### src/rtl/arbitro_rr_mux.sv
// Round-robin arbiter for eight byte requesters with an 8:1 byte mux on the granted index.
// A grant is held for up to MAX_RAJADA transfers, then the requesters are re-arbitrated.
module arbitro_rr_mux #(
    parameter int MAX_RAJADA = 4
) (
    input  logic       i_clock,
    input  logic       i_reset,
    input  logic [7:0] i_req,
    input  logic [7:0] i_e0,
    input  logic [7:0] i_e1,
    input  logic [7:0] i_e2,
    input  logic [7:0] i_e3,
    input  logic [7:0] i_e4,
    input  logic [7:0] i_e5,
    input  logic [7:0] i_e6,
    input  logic [7:0] i_e7,
    input  logic       i_pronto,
    output logic [7:0] o_concessao,
    output logic [2:0] o_sinal,
    output logic [7:0] o_saida,
    output logic       o_valida
);
    // state  | meaning
    // OCIOSO | no grant, Valida low
    // ATIVO  | grant held on r_sinal, Valida high
    typedef enum logic {OCIOSO = 1'b0, ATIVO = 1'b1} t_estado;

    t_estado    r_estado, w_estado;
    logic [2:0] r_ponteiro, w_ponteiro;
    logic [2:0] r_sinal, w_sinal;
    logic [3:0] r_contagem, w_contagem;
    logic [7:0] r_concessao, w_concessao;
    logic       r_valida, w_valida;
    logic [4:0] w_cont_inc;
    logic [2:0] w_ptr_lib;
    logic [2:0] w_escolha;
    logic [7:0] w_bytes [8];

    // First requester at or after ptr, wrapping 7 -> 0; lowest offset wins.
    function automatic logic [2:0] f_pick(input logic [7:0] req, input logic [2:0] ptr);
        logic [2:0] idx;
        logic [2:0] res;
        res = ptr;
        for (int k = 7; k >= 0; k--) begin
            idx = ptr + 3'(k);
            if (req[idx]) res = idx;
        end
        return res;
    endfunction

    always_comb begin
        w_estado    = r_estado;
        w_ponteiro  = r_ponteiro;
        w_sinal     = r_sinal;
        w_contagem  = r_contagem;
        w_concessao = r_concessao;
        w_valida    = r_valida;
        w_cont_inc  = {1'b0, r_contagem} + 5'd1;
        w_ptr_lib   = r_sinal + 3'd1;
        w_escolha   = '0;
        case (r_estado)
            OCIOSO: begin
                w_valida    = 1'b0;
                w_concessao = 8'h00;
                if (|i_req) begin
                    w_escolha   = f_pick(i_req, r_ponteiro);
                    w_sinal     = w_escolha;
                    w_contagem  = 4'd0;
                    w_valida    = 1'b1;
                    w_concessao = 8'd1 << w_escolha;
                    w_estado    = ATIVO;
                end
            end
            ATIVO: begin
                if (i_pronto) begin
                    if (i_req[r_sinal] && (w_cont_inc < 5'(MAX_RAJADA))) begin
                        w_contagem = w_cont_inc[3:0];
                    end else begin
                        // A sole requester still asserting is found again after the wrap.
                        w_ponteiro = w_ptr_lib;
                        w_contagem = 4'd0;
                        if (|i_req) begin
                            w_escolha   = f_pick(i_req, w_ptr_lib);
                            w_sinal     = w_escolha;
                            w_concessao = 8'd1 << w_escolha;
                            w_valida    = 1'b1;
                        end else begin
                            w_estado    = OCIOSO;
                            w_valida    = 1'b0;
                            w_concessao = 8'h00;
                        end
                    end
                end
            end
            default: w_estado = OCIOSO;
        endcase
    end

    always_ff @(posedge i_clock) begin
        if (i_reset) begin
            r_estado    <= OCIOSO;
            r_ponteiro  <= 3'd0;
            r_sinal     <= 3'd0;
            r_contagem  <= 4'd0;
            r_concessao <= 8'h00;
            r_valida    <= 1'b0;
        end else begin
            r_estado    <= w_estado;
            r_ponteiro  <= w_ponteiro;
            r_sinal     <= w_sinal;
            r_contagem  <= w_contagem;
            r_concessao <= w_concessao;
            r_valida    <= w_valida;
        end
    end

    always_comb begin
        w_bytes[0] = i_e0;
        w_bytes[1] = i_e1;
        w_bytes[2] = i_e2;
        w_bytes[3] = i_e3;
        w_bytes[4] = i_e4;
        w_bytes[5] = i_e5;
        w_bytes[6] = i_e6;
        w_bytes[7] = i_e7;
    end

    assign o_saida     = w_bytes[r_sinal];
    assign o_sinal     = r_sinal;
    assign o_concessao = r_concessao;
    assign o_valida    = r_valida;
endmodule

### config.mk
export PLATFORM = asap7
export DESIGN_NAME = arbitro_rr_mux
export DESIGN_NICKNAME = d
export VERILOG_FILES = /design/src/rtl/arbitro_rr_mux.sv
export SDC_FILE = /design/constraint.sdc
export NUM_CORES = 1
export LEC_CHECK = 0
export ABC_AREA = 0
export BUFFER_PORTS_ARGS = -buffer_cell BUFx3_ASAP7_75t_R
export CORE_MARGIN = 2
export CORE_UTILIZATION = 55
export CORNER = TC
export CTS_CLUSTER_DIAMETER = 30
export CTS_CLUSTER_SIZE = 12
export DETAILED_ROUTE_END_ITERATION = 10
export PLACE_DENSITY = 0.86
export SLEW_MARGIN = 20
export SYNTH_ARGS = -nofsm -noshare
export SYNTH_HDL_FRONTEND = slang
export SYNTH_SLANG_ARGS = --single-unit
### constraint.sdc
# times in ps, capacitances in fF
create_clock -name i_clock -period 650 [get_ports i_clock]
set_clock_uncertainty 5 [all_clocks]
set_input_delay 97.5 -clock i_clock [delete_from_list [all_inputs] [get_ports i_clock]]
set_output_delay 97.5 -clock i_clock [all_outputs]
set_load 2 [all_outputs]
# Word-level counts from Yosys, hierarchy flattened

Index checks and enable logic that the tools add are counted.

Add/subtract/negate cells: 16
Order comparisons: 19
Equality and inequality tests: 4
Shift operators: 2
Multiplexer cells: 80
Bitwise gates (word level): 3
Reductions and logical operators: 6

Operator list:

| kind                                                                 | number |
|---|---|
| 3-bit 2-to-1 mux                                                     | 26 |
| 3-bit by 4-bit < comparator with 1-bit output, second input constant | 17 |
| 1-bit binary-select mux with 3-bit select                            | 17 |
| 8-bit 2-to-1 mux                                                     | 6 |
| 3-bit adder, second input constant                                   | 8 |
| 8-bit binary-select mux with 3-bit select                            | 1 |
| 1-bit 2-to-1 mux                                                     | 22 |
| 8-bit one-hot mux with 2 select lines                                | 1 |
| 1-bit by 3-bit left shift with 8-bit output, first input constant    | 2 |
| 3-bit by 2-bit adder with 3-bit output, second input constant        | 4 |
| 4-bit 2-to-1 mux                                                     | 3 |
| 3-bit by 1-bit adder with 3-bit output, second input constant        | 3 |
| 4-bit one-hot mux with 2 select lines                                | 1 |
| 8-bit OR reduction                                                   | 1 |
| 2-bit != test, second input constant                                 | 3 |
| 3-bit one-hot mux with 2 select lines                                | 1 |
| 4-bit by 1-bit adder with 5-bit output, second input constant        | 1 |
| 5-bit by 3-bit < comparator with 1-bit output, second input constant | 1 |
| 4-bit greater-or-equal comparator, second input constant             | 1 |
| 3-bit inverter with 4-bit output                                     | 1 |
| 1-bit one-hot mux with 2 select lines                                | 2 |
| 2-bit AND reduction                                                  | 2 |
| 4-bit AND reduction                                                  | 1 |
| 3-bit AND reduction                                                  | 1 |
| other kinds (3)                                                      | 4 |

Bits in registers: 20
Bits of input ports: 75
Word-level logic and storage cells: 136

# Depth between registers and ports, before layout

Gate-level depths: netlist of the first run.

Word-level depth: 21
Mapped depth: 13

# Worst setup path after synthesis of the first run

No wires, ideal clock.

Kind: input port to flip-flop
Start point: input port i_req[4]
End point: register r_concessao[0], in the netlist o_concessao[0]
Library setup time: 21.4 ps
Arrival time: 408.7 ps
Required time: 623.6 ps
Slack: 214.9 ps
Stages on the path: 11
Buffers on the path: 1
Path through: BUFx3 NAND2x1 OA211x2 OR3x1 OA211x2 AO211x2 AO21x2 XNOR2x1 OR3x1 OA211x2 AOI211x1

Longest elaborated chain between the ends: 19

Ends and longest elaborated chain:

| element                                     | line | text |
|---|---|---|
| start, declared                             | 8    | `input logic [7:0] i_req,` |
| 1-bit binary-select mux with 3-bit select   | 46   | `if (req[idx]) res = idx;` |
| 1-bit 2-to-1 mux (not written as such)      | 46   |  |
| 3-bit 2-to-1 mux (8 in a row)               | 46   |  |
| 3-bit 2-to-1 mux                            | 82   | `if (\|i_req) begin` |
| 3-bit 2-to-1 mux                            | 76   | `if (i_req[r_sinal] && (w_cont_inc < 5'(MAX_RAJADA))) begin` |
| 3-bit 2-to-1 mux                            | 75   | `if (i_pronto) begin` |
| 3-bit 2-to-1 mux                            | 61   | `case (r_estado)` |
| 1-bit by 3-bit left shift with 8-bit output | 85   | `w_concessao = 8'd1 << w_escolha;` |
| 8-bit 2-to-1 mux                            | 82   |  |
| 8-bit 2-to-1 mux                            | 76   |  |
| 8-bit 2-to-1 mux                            | 75   |  |
| 8-bit one-hot mux with 2 select lines       | 61   |  |
| end signal, assigned                        | 112  | `r_concessao <= w_concessao;` |
| end, declared                               | 32   | `logic [7:0] r_concessao, w_concessao;` |

Several ways; a longest one is shown, not always the timed one. The select of a mux whose other input is x is not followed.
A chain may end at the register's enable or synchronous reset.

# Worst setup path after layout of the first run

Start point: register r_sinal[1], in the netlist o_sinal[1]
End point: output port o_saida[6]

Longest elaborated chain between the ends: 4

Ends and longest elaborated chain:

| element                                                | line | text |
|---|---|---|
| start, declared                                        | 30   | `logic [2:0] r_sinal, w_sinal;` |
| start signal, assigned                                 | 110  | `r_sinal <= w_sinal;` |
| 3-bit inverter with 4-bit output (not written as such) | 128  | `assign o_saida = w_bytes[r_sinal];` |
| 8-bit binary-select mux with 3-bit select              | 128  |  |
| 8-bit 2-to-1 mux (not written as such) (2 in a row)    | 128  |  |
| end, declared                                          | 20   | `output logic [7:0] o_saida,` |

Every way passes these cells. The select of a mux whose other input is x is not followed.

==> results of run 1 <==
logic make-up after synthesis:
logic type,share of synthesized area [%]
XOR/XNOR,4.74
AO/OA/AOI/OAI,42.8
buffers and inverters,9.37
flip-flops,10.2
AND/OR/NAND/NOR,32.8
cell usage in the layout, fill, tap and decap left out, types with 2 or more instances in the layout:
cell	synthesis	final
AO21x1	65	65
AND4x1	8	8
BUFx2	21	4
XNOR2x2	10	10
NOR2x1	9	9
NAND2x1	38	38
OR3x1	27	27
AOI211x1	8	8
AO221x1	4	4
OA21x2	29	29
XOR2x2	3	3
AOI221x1	4	4
DFFHQNx1	18	17
AOI22x1	2	2
XNOR2x1	2	2
INVx1	29	29
AO32x1	6	6
AOI21x1	5	5
AND3x1	5	5
BUFx3	10	104
NAND3x1	6	6
OAI21x1	9	9
OR4x1	4	4
AND2x2	56	56
AO211x2	6	6
OR2x2	18	18
NOR3x1	4	4
OA211x2	49	49
per-stage QoR:
stage / instance area, sq um / utilization, % / setup slack, ps / total power, uW / hold slack [ps]
CTS: 59.3 / 65.7 / 151 / 567 / 53.4
finish: 59.3 / 65.7 / 143 / 568 / 52.9
detailed placement: 59.0 / 65.4 / 160 / 551 / 54.0
floorplan: 51.4 / - / 215 / 492 / 51.4
global route: 59.3 / 65.7 / 129 / 593 / 57.1
global placement: 59.0 / 65.4 / 167 / 546 / 53.3
path summary, 6_finish.rpt:
check | endpoint | slack [ps] | cells after the start
hold / removal | o_concessao[4]$_SDFFE_PP0P_ | 53 | 1
setup reg to reg | o_concessao[4]$_SDFFE_PP0P_ | 151 | 11
setup / recovery | o_saida[6] | 143 | 7
hold reg to reg | o_concessao[4]$_SDFFE_PP0P_ | 53 | 1
per-layer routing:
layer  share of wire (%)  wire length [um]  vias to the layer above
M7                     0                 0                        -
M6                     0                 0                        0
M5                   7.7                97                        0
M4                    13               161                       75
M3                    48               606                      316
M2                    31               392                     2360
M1                     -                 -                     1851
sequential cells by signal (all words and copies together) (netlist names):
signal / cells
o_concessao: 8
r_estado: 1
o_sinal: 3
o_valida: 1
r_contagem: 2
r_ponteiro: 3
final cells by class:
cell class	instances	area (sq um)	area share, %
sequential	18	5.26	8.87
multi-input combinational	387	41.3	69.6
timing repair buffer	104	9.10	15.3
inverter	30	1.33	2.24
clock buffer	4	0.292	0.492
tap	70	2.04	3.44
power groups by stage:
stage               registers [uW]  logic, uW  clock network (uW)
finish                        63.8        488                16.8
floorplan                     53.2        439                   0
detailed placement            65.3        485                   0
global route                  64.9        510                17.9
CTS                           63.7        487                16.8
global placement              65.0        481                   0
==> impl_metrics.env, run 1 <==
export IMPL_status="complete, no violations"
export IMPL_syn_num_nets=547
export IMPL_diodes=0
export IMPL_max_stage_delay_ps=124
export IMPL_grt_max_degree=41
export IMPL_p_int_uw=304
export IMPL_crit_buf_inv=2
export IMPL_hold_buffers=0
export IMPL_combPwrFrac_pct=85.8
export IMPL_synth_area_sq_um=51.4
export IMPL_ctsResizeCount=0
export IMPL_gr_total_overflow=0
export IMPL_p_leak_uw=0.0502
export IMPL_layout_worst_path_cycle_share_pct=78.1
export IMPL_endpoint_kind="output port"
export IMPL_drv_slew=0
export IMPL_syn_to_final_growth_pct=15.5
export IMPL_ant_nets=0
export IMPL_path_max_fanout=40
export IMPL_postCtsSetupBuffers=0
export IMPL_use_m2_pct=15.4
export IMPL_die_w_um=13.7
export IMPL_synth_distinct_cells=42
export IMPL_dieHeight_um=13.7
export IMPL_grt_pass1_vias=4216
export IMPL_ir_drop_v=0.00295
export IMPL_synth_main_ff_cell="DFFHQNx1"
export IMPL_dp_cells=609
export IMPL_fmax_mhz=1970
export IMPL_root_buffer="BUFx2"
export IMPL_drc=0
export IMPL_hold_start="o_concessao[4]$_SDFFE_PP0P_"
export IMPL_nets=619
export IMPL_cts_buffer_depth=2
export IMPL_async_flop_share_pct=0
export IMPL_use_m3_pct=15.7
export IMPL_synthTopCellsByArea="OA211x2 11%, AO21x1 11%, DFFHQNx1 10%"
export IMPL_synth_top_cell_area_share_pct=11.1
export IMPL_firstDrtPassIters=4
export IMPL_r2r_start="r_ponteiro[0]$_SDFFE_PP0P_"
export IMPL_drtIter0Drc=207
export IMPL_finalHoldViolCount=0
export IMPL_swShare_pct=46.5
export IMPL_share_seq_of_total_power_pct=11.2
export IMPL_dp_hpwl_um=1030
export IMPL_path_clk_slew_ps=32
export IMPL_setup_viol=0
export IMPL_crit_path_start_kind="register"
export IMPL_clk_latency_ps=47
export IMPL_p_clk_share_pct=3.0
export IMPL_totalWireLength_um=1260
export IMPL_rsz0062_at_grt="no"
export IMPL_rows=35
export IMPL_synth_most_common_cell="AO21x1"
export IMPL_worst_pin_slew_ps=186
export IMPL_num_fill_cells=506
export IMPL_hold_class="reg2reg"
export IMPL_powerDensity_nw_per_um2=9580
export IMPL_crit_type="reg2out"
export IMPL_cts_tree="done"
export IMPL_synth_top_area_cell="OA211x2"
export IMPL_cts_buffers=3
export IMPL_grt_pass1_wl_um=1960
export IMPL_fin_crit_ps=507
export IMPL_max_cap_violations=0
export IMPL_worst_ep_required_time_ps=548
export IMPL_place_gp_congestion=0.598
export IMPL_avgSynthCellArea_sq_um=0.109
export IMPL_via_count=4602
export IMPL_cts_sinks=18
export IMPL_cp_top_family="flip-flops"
export IMPL_synth_common_cells="65 x AO21x1, 56 x AND2x2, 49 x OA211x2"
export IMPL_initial_core_util_pct=56.9
export IMPL_synth_cells=472
export IMPL_cpMaxStageDelayCell="DFFHQNx2"
export IMPL_busiest_layer="M3"
export IMPL_fin_cells=613
export IMPL_synth_warning_count=1
export IMPL_routed_via_density=7.51
export IMPL_grt_usage_pct=7.83
export IMPL_yosysSeqAreaShare_pct=10.2
export IMPL_p_sw_uw=264
export IMPL_io_buffers=94
export IMPL_finalSetupTns_ps=0
export IMPL_wl_per_cell_um=2.05
export IMPL_layout_drive_gt1_share_pct=53.0
export IMPL_startpoint="o_sinal[1]$_SDFFE_PP0P_"
export IMPL_m4_usage_pct=3.83
export IMPL_dieArea_sq_um=187
export IMPL_coreArea_sq_um=90.3
export IMPL_relSlewSlack_pct=41.9
export IMPL_cp_data_arrival_time_ps=405
export IMPL_htree_levels=1
export IMPL_cp_cell_sequence="BUFx3 > AND2x2 > AO21x1 > OR2x2 > OA211x2 > AO21x1 > BUFx3"
export IMPL_ys_ff_latch=18
export IMPL_io_pins=95
No activity file was read; power rests on OpenSTA's default activity.
==> inputs of run 2 (changes only) <==
Clock period 650 ps to 470 ps, I/O delays scaled along.
==> impl_metrics.env, run 2 (synthesis gave the netlist of run 1 again) <==
export IMPL_via_count=4619
export IMPL_ant_nets=0
export IMPL_drc=0
export IMPL_hold_end="r_contagem[0]$_SDFFE_PP0P_"
export IMPL_fin_crit_ps=444
export IMPL_cp_top_family="simple AND/OR/NAND/NOR gates"
export IMPL_hold_buffers=0
export IMPL_finalSetupTns_ps=0
export IMPL_layout_drive_gt1_share_pct=53.6
export IMPL_fin_area_sq_um=60.1
export IMPL_finalHoldViolCount=0
export IMPL_path_clk_slew_ps=34
export IMPL_layout_setup_ws_ps=26.2
export IMPL_wl_per_cell_um=2.09
export IMPL_status="complete, no violations"
export IMPL_relSlewSlack_pct=72.0
export IMPL_max_stage_delay_ps=68
export IMPL_dieArea_sq_um=187
export IMPL_place_gp_congestion=0.610
export IMPL_hold_path_depth=2
export IMPL_path_max_fanout=29
export IMPL_timing_hold_ws_ps=28.2
export IMPL_worst_ep_required_time_ps=499
export IMPL_r2r_slack_ps=26
export IMPL_coreArea_sq_um=90.3
export IMPL_worst_pin_slew_ps=89.5
export IMPL_rsz0062_at_grt="no"
export IMPL_die_w_um=13.7
export IMPL_setup_viol=0
export IMPL_p_leak_uw=0.0517
export IMPL_grt_usage_pct=8.09
export IMPL_nets=625
export IMPL_cts_buffers=3
export IMPL_cts_buffer_depth=2
export IMPL_layout_commonest_cell="BUFx3"
export IMPL_syn_to_final_growth_pct=17.1
export IMPL_diodes=0
export IMPL_drv_slew=0
export IMPL_cts_tree="done"
export IMPL_dieHeight_um=13.7
export IMPL_io_pins=95
export IMPL_htree_levels=1
export IMPL_clk_latency_ps=47
export IMPL_grt_max_degree=37
export IMPL_place_area_sq_um=59.8
export IMPL_initial_core_util_pct=56.9
export IMPL_rows=35
export IMPL_hold_class="in2reg"
export IMPL_crit_type="reg2reg"
export IMPL_largest_reg_flops=8
export IMPL_firstDrtPassIters=4
export IMPL_crit_buf_inv=1
export IMPL_cp_data_arrival_time_ps=473
export IMPL_routed_via_density=7.46
export IMPL_postCtsSetupBuffers=0
export IMPL_r2r_start="o_sinal[1]$_SDFFE_PP0P_"
export IMPL_totalWireLength_um=1290
export IMPL_dp_hpwl_um=1080
export IMPL_r2r_cells=11
export IMPL_gr_total_overflow=0
export IMPL_ctsResizeCount=0
export IMPL_hold_start="i_reset"
export IMPL_drtIter0Drc=122
export IMPL_fmax_mhz=2250
export IMPL_powerDensity_nw_per_um2=13300
export IMPL_root_buffer="BUFx2"
export IMPL_ir_drop_v=0.00365
export IMPL_endpoint_kind="register"
export IMPL_io_buffers=94
export IMPL_dpl_worst_slack_ps=32.5
export IMPL_cts_sinks=18
export IMPL_cp_cell_sequence="BUFx3 > NAND2x1 > XNOR2x2 > OR3x1 > NAND2x1 > AND4x1 > AOI211x1 > OA22x2 > OR3x1 > OA211x2 > AOI211x1"
export IMPL_most_common_layout_cells="106 x BUFx3, 65 x AO21x1, 56 x AND2x2, 49 x OA211x2, 38 x NAND2x1"
export IMPL_grt_pass1_wl_um=2020
export IMPL_max_cap_violations=0
export IMPL_grt_pass1_vias=4411
export IMPL_r2r_end="o_concessao[4]$_SDFFE_PP0P_"
export IMPL_cpMaxStageDelayCell="DFFHQNx2"
export IMPL_layout_worst_path_cycle_share_pct=94.4
export IMPL_crit_path_start_kind="register"
==> run 2: changes by cell type in the layout (fill, tap and decap cells not counted), sizes merged <==
cell,previous run,this run
BUF,108,114
==> run 2: worst max path at each step <==
stage / from / to / slack (ps) / depth (start not counted)
floorplan: i_req[4] / o_concessao[0]$_SDFFE_PP0P_ / 62 / 11
global placement: o_sinal[1]$_SDFFE_PP0P_ / o_concessao[4]$_SDFFE_PP0P_ / 42 / 11
detailed placement: o_sinal[1]$_SDFFE_PP0P_ / o_concessao[0]$_SDFFE_PP0P_ / 32 / 11
CTS: o_sinal[1]$_SDFFE_PP0P_ / o_concessao[4]$_SDFFE_PP0P_ / 29 / 11
global route: o_sinal[1]$_SDFFE_PP0P_ / o_concessao[4]$_SDFFE_PP0P_ / 13 / 11
finish: o_sinal[1]$_SDFFE_PP0P_ / o_concessao[4]$_SDFFE_PP0P_ / 26 / 11
==> run 2: routing by layer <==
metal  global-route usage [%]  up-vias  routed length, um  share of wire (%)
M2                       15.3     2374                402                 31
M6                          0        0                  0                  0
M5                       3.11        0                 97                7.5
M3                       17.1      307                636                 49
M7                          0        -                  0                  0
M4                       3.62       74                156                 12
M1                          -     1864                  -                  -
==> run 2: worst register-to-register path: stages, from the launching register on <==
cell and delay [ps]:
DFFHQNx2 68, BUFx3 44, NAND2x1 33, XNOR2x2 46
OR3x1 38, NAND2x1 27, AND4x1 36, AOI211x1 13
OA22x2 39, OR3x1 31, OA211x2 36, AOI211x1 15
==> run 2: layout make-up <==
cell class	count	area, sq um
multi-input combinational	387	41.3
fill	491	30.2
timing repair buffer	110	9.86
sequential	18	5.26
tap	70	2.04
inverter	30	1.33
clock buffer	4	0.335
==> run 2: power breakdown <==
part	internal (uW)	leakage [uW]	switching, uW	total [uW]
sequential	66.4	0.00410	9.44	75.9
combinational	352	0.0473	346	698
clock	10.5	0.000341	15.5	25.9
total	429	0.0517	371	800
==> run 2: per-stage QoR <==
stage               instances  util, %  total power, uW
global placement          615     66.2              763
floorplan                 472        -              680
global route              619     66.6              830
CTS                       619     66.6              797
finish                    619     66.6              800
detailed placement        615     66.2              772
==> inputs of run 3 (changes only) <==
Settings changed: CORE_ASPECT_RATIO set to 1.75.
==> impl_metrics.env, run 3 (synthesis gave the netlist of run 1 again) <==
export IMPL_fin_cells=639
export IMPL_ir_drop_v=0.00452
export IMPL_layout_drive_gt1_share_pct=53.4
export IMPL_initial_core_util_pct=57.2
export IMPL_crit_path_start_kind="register"
export IMPL_status="complete, no violations"
export IMPL_dieArea_sq_um=190
export IMPL_endpoint_kind="register"
export IMPL_drv_slew=0
export IMPL_via_count=4651
export IMPL_nets=623
export IMPL_routed_via_density=7.28
export IMPL_hold_class="in2reg"
export IMPL_p_leak_uw=0.0517
export IMPL_p_int_uw=435
export IMPL_relSlewSlack_pct=71.1
export IMPL_worst_pin_slew_ps=92.4
export IMPL_fin_crit_ps=452
export IMPL_fin_area_sq_um=60.7
export IMPL_dieHeight_um=16.8
export IMPL_p_clk_share_pct=3.7
export IMPL_gr_total_overflow=0
export IMPL_num_fill_cells=493
export IMPL_postCtsSetupBuffers=0
export IMPL_fmax_mhz=2210
export IMPL_rows=46
export IMPL_syn_to_final_growth_pct=18.3
export IMPL_path_common_cell="OA211x2"
export IMPL_place_gp_congestion=0.600
export IMPL_diodes=0
export IMPL_io_pins=95
export IMPL_swShare_pct=46.2
export IMPL_rsz0062_at_grt="no"
export IMPL_register_area_sq_um=5.26
export IMPL_dp_hpwl_um=1130
export IMPL_setup_viol=0
export IMPL_crit_type="reg2reg"
export IMPL_layout_setup_ws_ps=18.0
export IMPL_max_cap_violations=0
export IMPL_max_stage_delay_ps=61
export IMPL_combPwrFrac_pct=87.1
export IMPL_powerDensity_nw_per_um2=13300
export IMPL_cp_cell_sequence="BUFx10 > NAND2x1 > OA211x2 > OR3x1 > OA211x2 > AO211x2 > AO21x2 > XNOR2x1 > OR3x1 > OA211x2 > AOI211x1"
export IMPL_finalHoldViolCount=0
export IMPL_multi_input_area_sq_um=41.3
export IMPL_grt_pass1_vias=4378
export IMPL_r2r_slack_ps=18
export IMPL_hold_buffers=0
export IMPL_root_buffer="BUFx4"
export IMPL_cp_data_arrival_time_ps=486
export IMPL_dpl_worst_slack_ps=27.6
export IMPL_dp_cells=635
export IMPL_ctsResizeCount=0
export IMPL_cpMaxStageDelayCell="DFFHQNx2"
export IMPL_p_sw_uw=373
export IMPL_die_w_um=11.3
export IMPL_coreArea_sq_um=89.9
export IMPL_drc=0
export IMPL_firstDrtPassIters=4
export IMPL_layout_worst_path_cycle_share_pct=96.2
export IMPL_place_area_sq_um=60.3
export IMPL_cts_tree="done"
export IMPL_ant_nets=0
export IMPL_largest_reg_flops=8
export IMPL_most_common_layout_cells="104 x BUFx3, 65 x AO21x1, 56 x AND2x2, 49 x OA211x2, 38 x NAND2x1"
export IMPL_cts_sinks=18
export IMPL_totalWireLength_um=1350
export IMPL_grt_usage_pct=8.45
export IMPL_htree_levels=1
export IMPL_grt_max_degree=69
export IMPL_path_clk_slew_ps=21
export IMPL_layout_commonest_cell="BUFx3"
export IMPL_io_buffers=94
export IMPL_share_seq_of_total_power_pct=9.2
export IMPL_cts_buffer_depth=2
export IMPL_grt_pass1_wl_um=2130
export IMPL_path_max_fanout=68
export IMPL_cts_buffers=3
export IMPL_finalSetupTns_ps=0
export IMPL_drtIter0Drc=154
export IMPL_final_util_pct=67.6
export IMPL_wl_per_cell_um=2.11
export IMPL_clk_latency_ps=51
export IMPL_worst_ep_required_time_ps=504
==> run 3: changes by cell type in the layout (fill, tap and decap cells not counted), sizes merged <==
cell,previous run,this run
BUF,114,112
==> run 3: area by class of cell <==
class | count | area share, %
inverter | 30 | 2.18
multi-input combinational | 387 | 68.0
sequential | 18 | 8.67
timing repair buffer | 108 | 16.0
tap | 92 | 4.42
clock buffer | 4 | 0.696
==> run 3: metrics by stage <==
step	hold slack [ps]	power [uW]
finish	29.6	808
global route	29.8	838
CTS	29.2	806
global placement	54.0	766
detailed placement	54.5	776
floorplan	51.4	680
==> run 3: path summary, 6_finish.rpt <==
kind | from | endpoint | depth (start not counted)
worst max-delay path | o_sinal[1]$_SDFFE_PP0P_ | o_concessao[4]$_SDFFE_PP0P_ | 11
worst min-delay path | i_reset | r_contagem[0]$_SDFFE_PP0P_ | 2
worst max register to register | o_sinal[1]$_SDFFE_PP0P_ | o_concessao[4]$_SDFFE_PP0P_ | 11
worst min register to register | o_concessao[0]$_SDFFE_PP0P_ | o_concessao[0]$_SDFFE_PP0P_ | 1
==> run 3: power by group through the flow <==
stage / logic [uW] / registers (uW) / clock network (uW)
after floorplan: 606 / 73.6 / 0
after global placement: 690 / 75.8 / 0
after detailed placement: 699 / 76.1 / 0
after CTS: 701 / 74.0 / 30.2
after global routing: 732 / 74.6 / 31.9
final: 704 / 73.9 / 30.0
==> run 3: per-layer routing <==
| metal | up-vias | routed length, um | track usage, % |
|---|---|---|---|
| M1 | 1861 | - | - |
| M2 | 2426 | 360 | 12.9 |
| M3 | 307 | 732 | 19.8 |
| M4 | 57 | 185 | 5.28 |
| M5 | 0 | 68 | 2.73 |
| M6 | 0 | 0 | 0 |
| M7 | - | 0 | 0 |
==> run 3: worst max-delay path: cells and delay by family, from the launching register on <==
family,cells,cell delay (ps)
AOI/OAI and AO/OA,6,193
xor gates and xnor gates,1,29
buffers and inverters,1,38
DFF,1,61
and+or+nand+nor,3,96
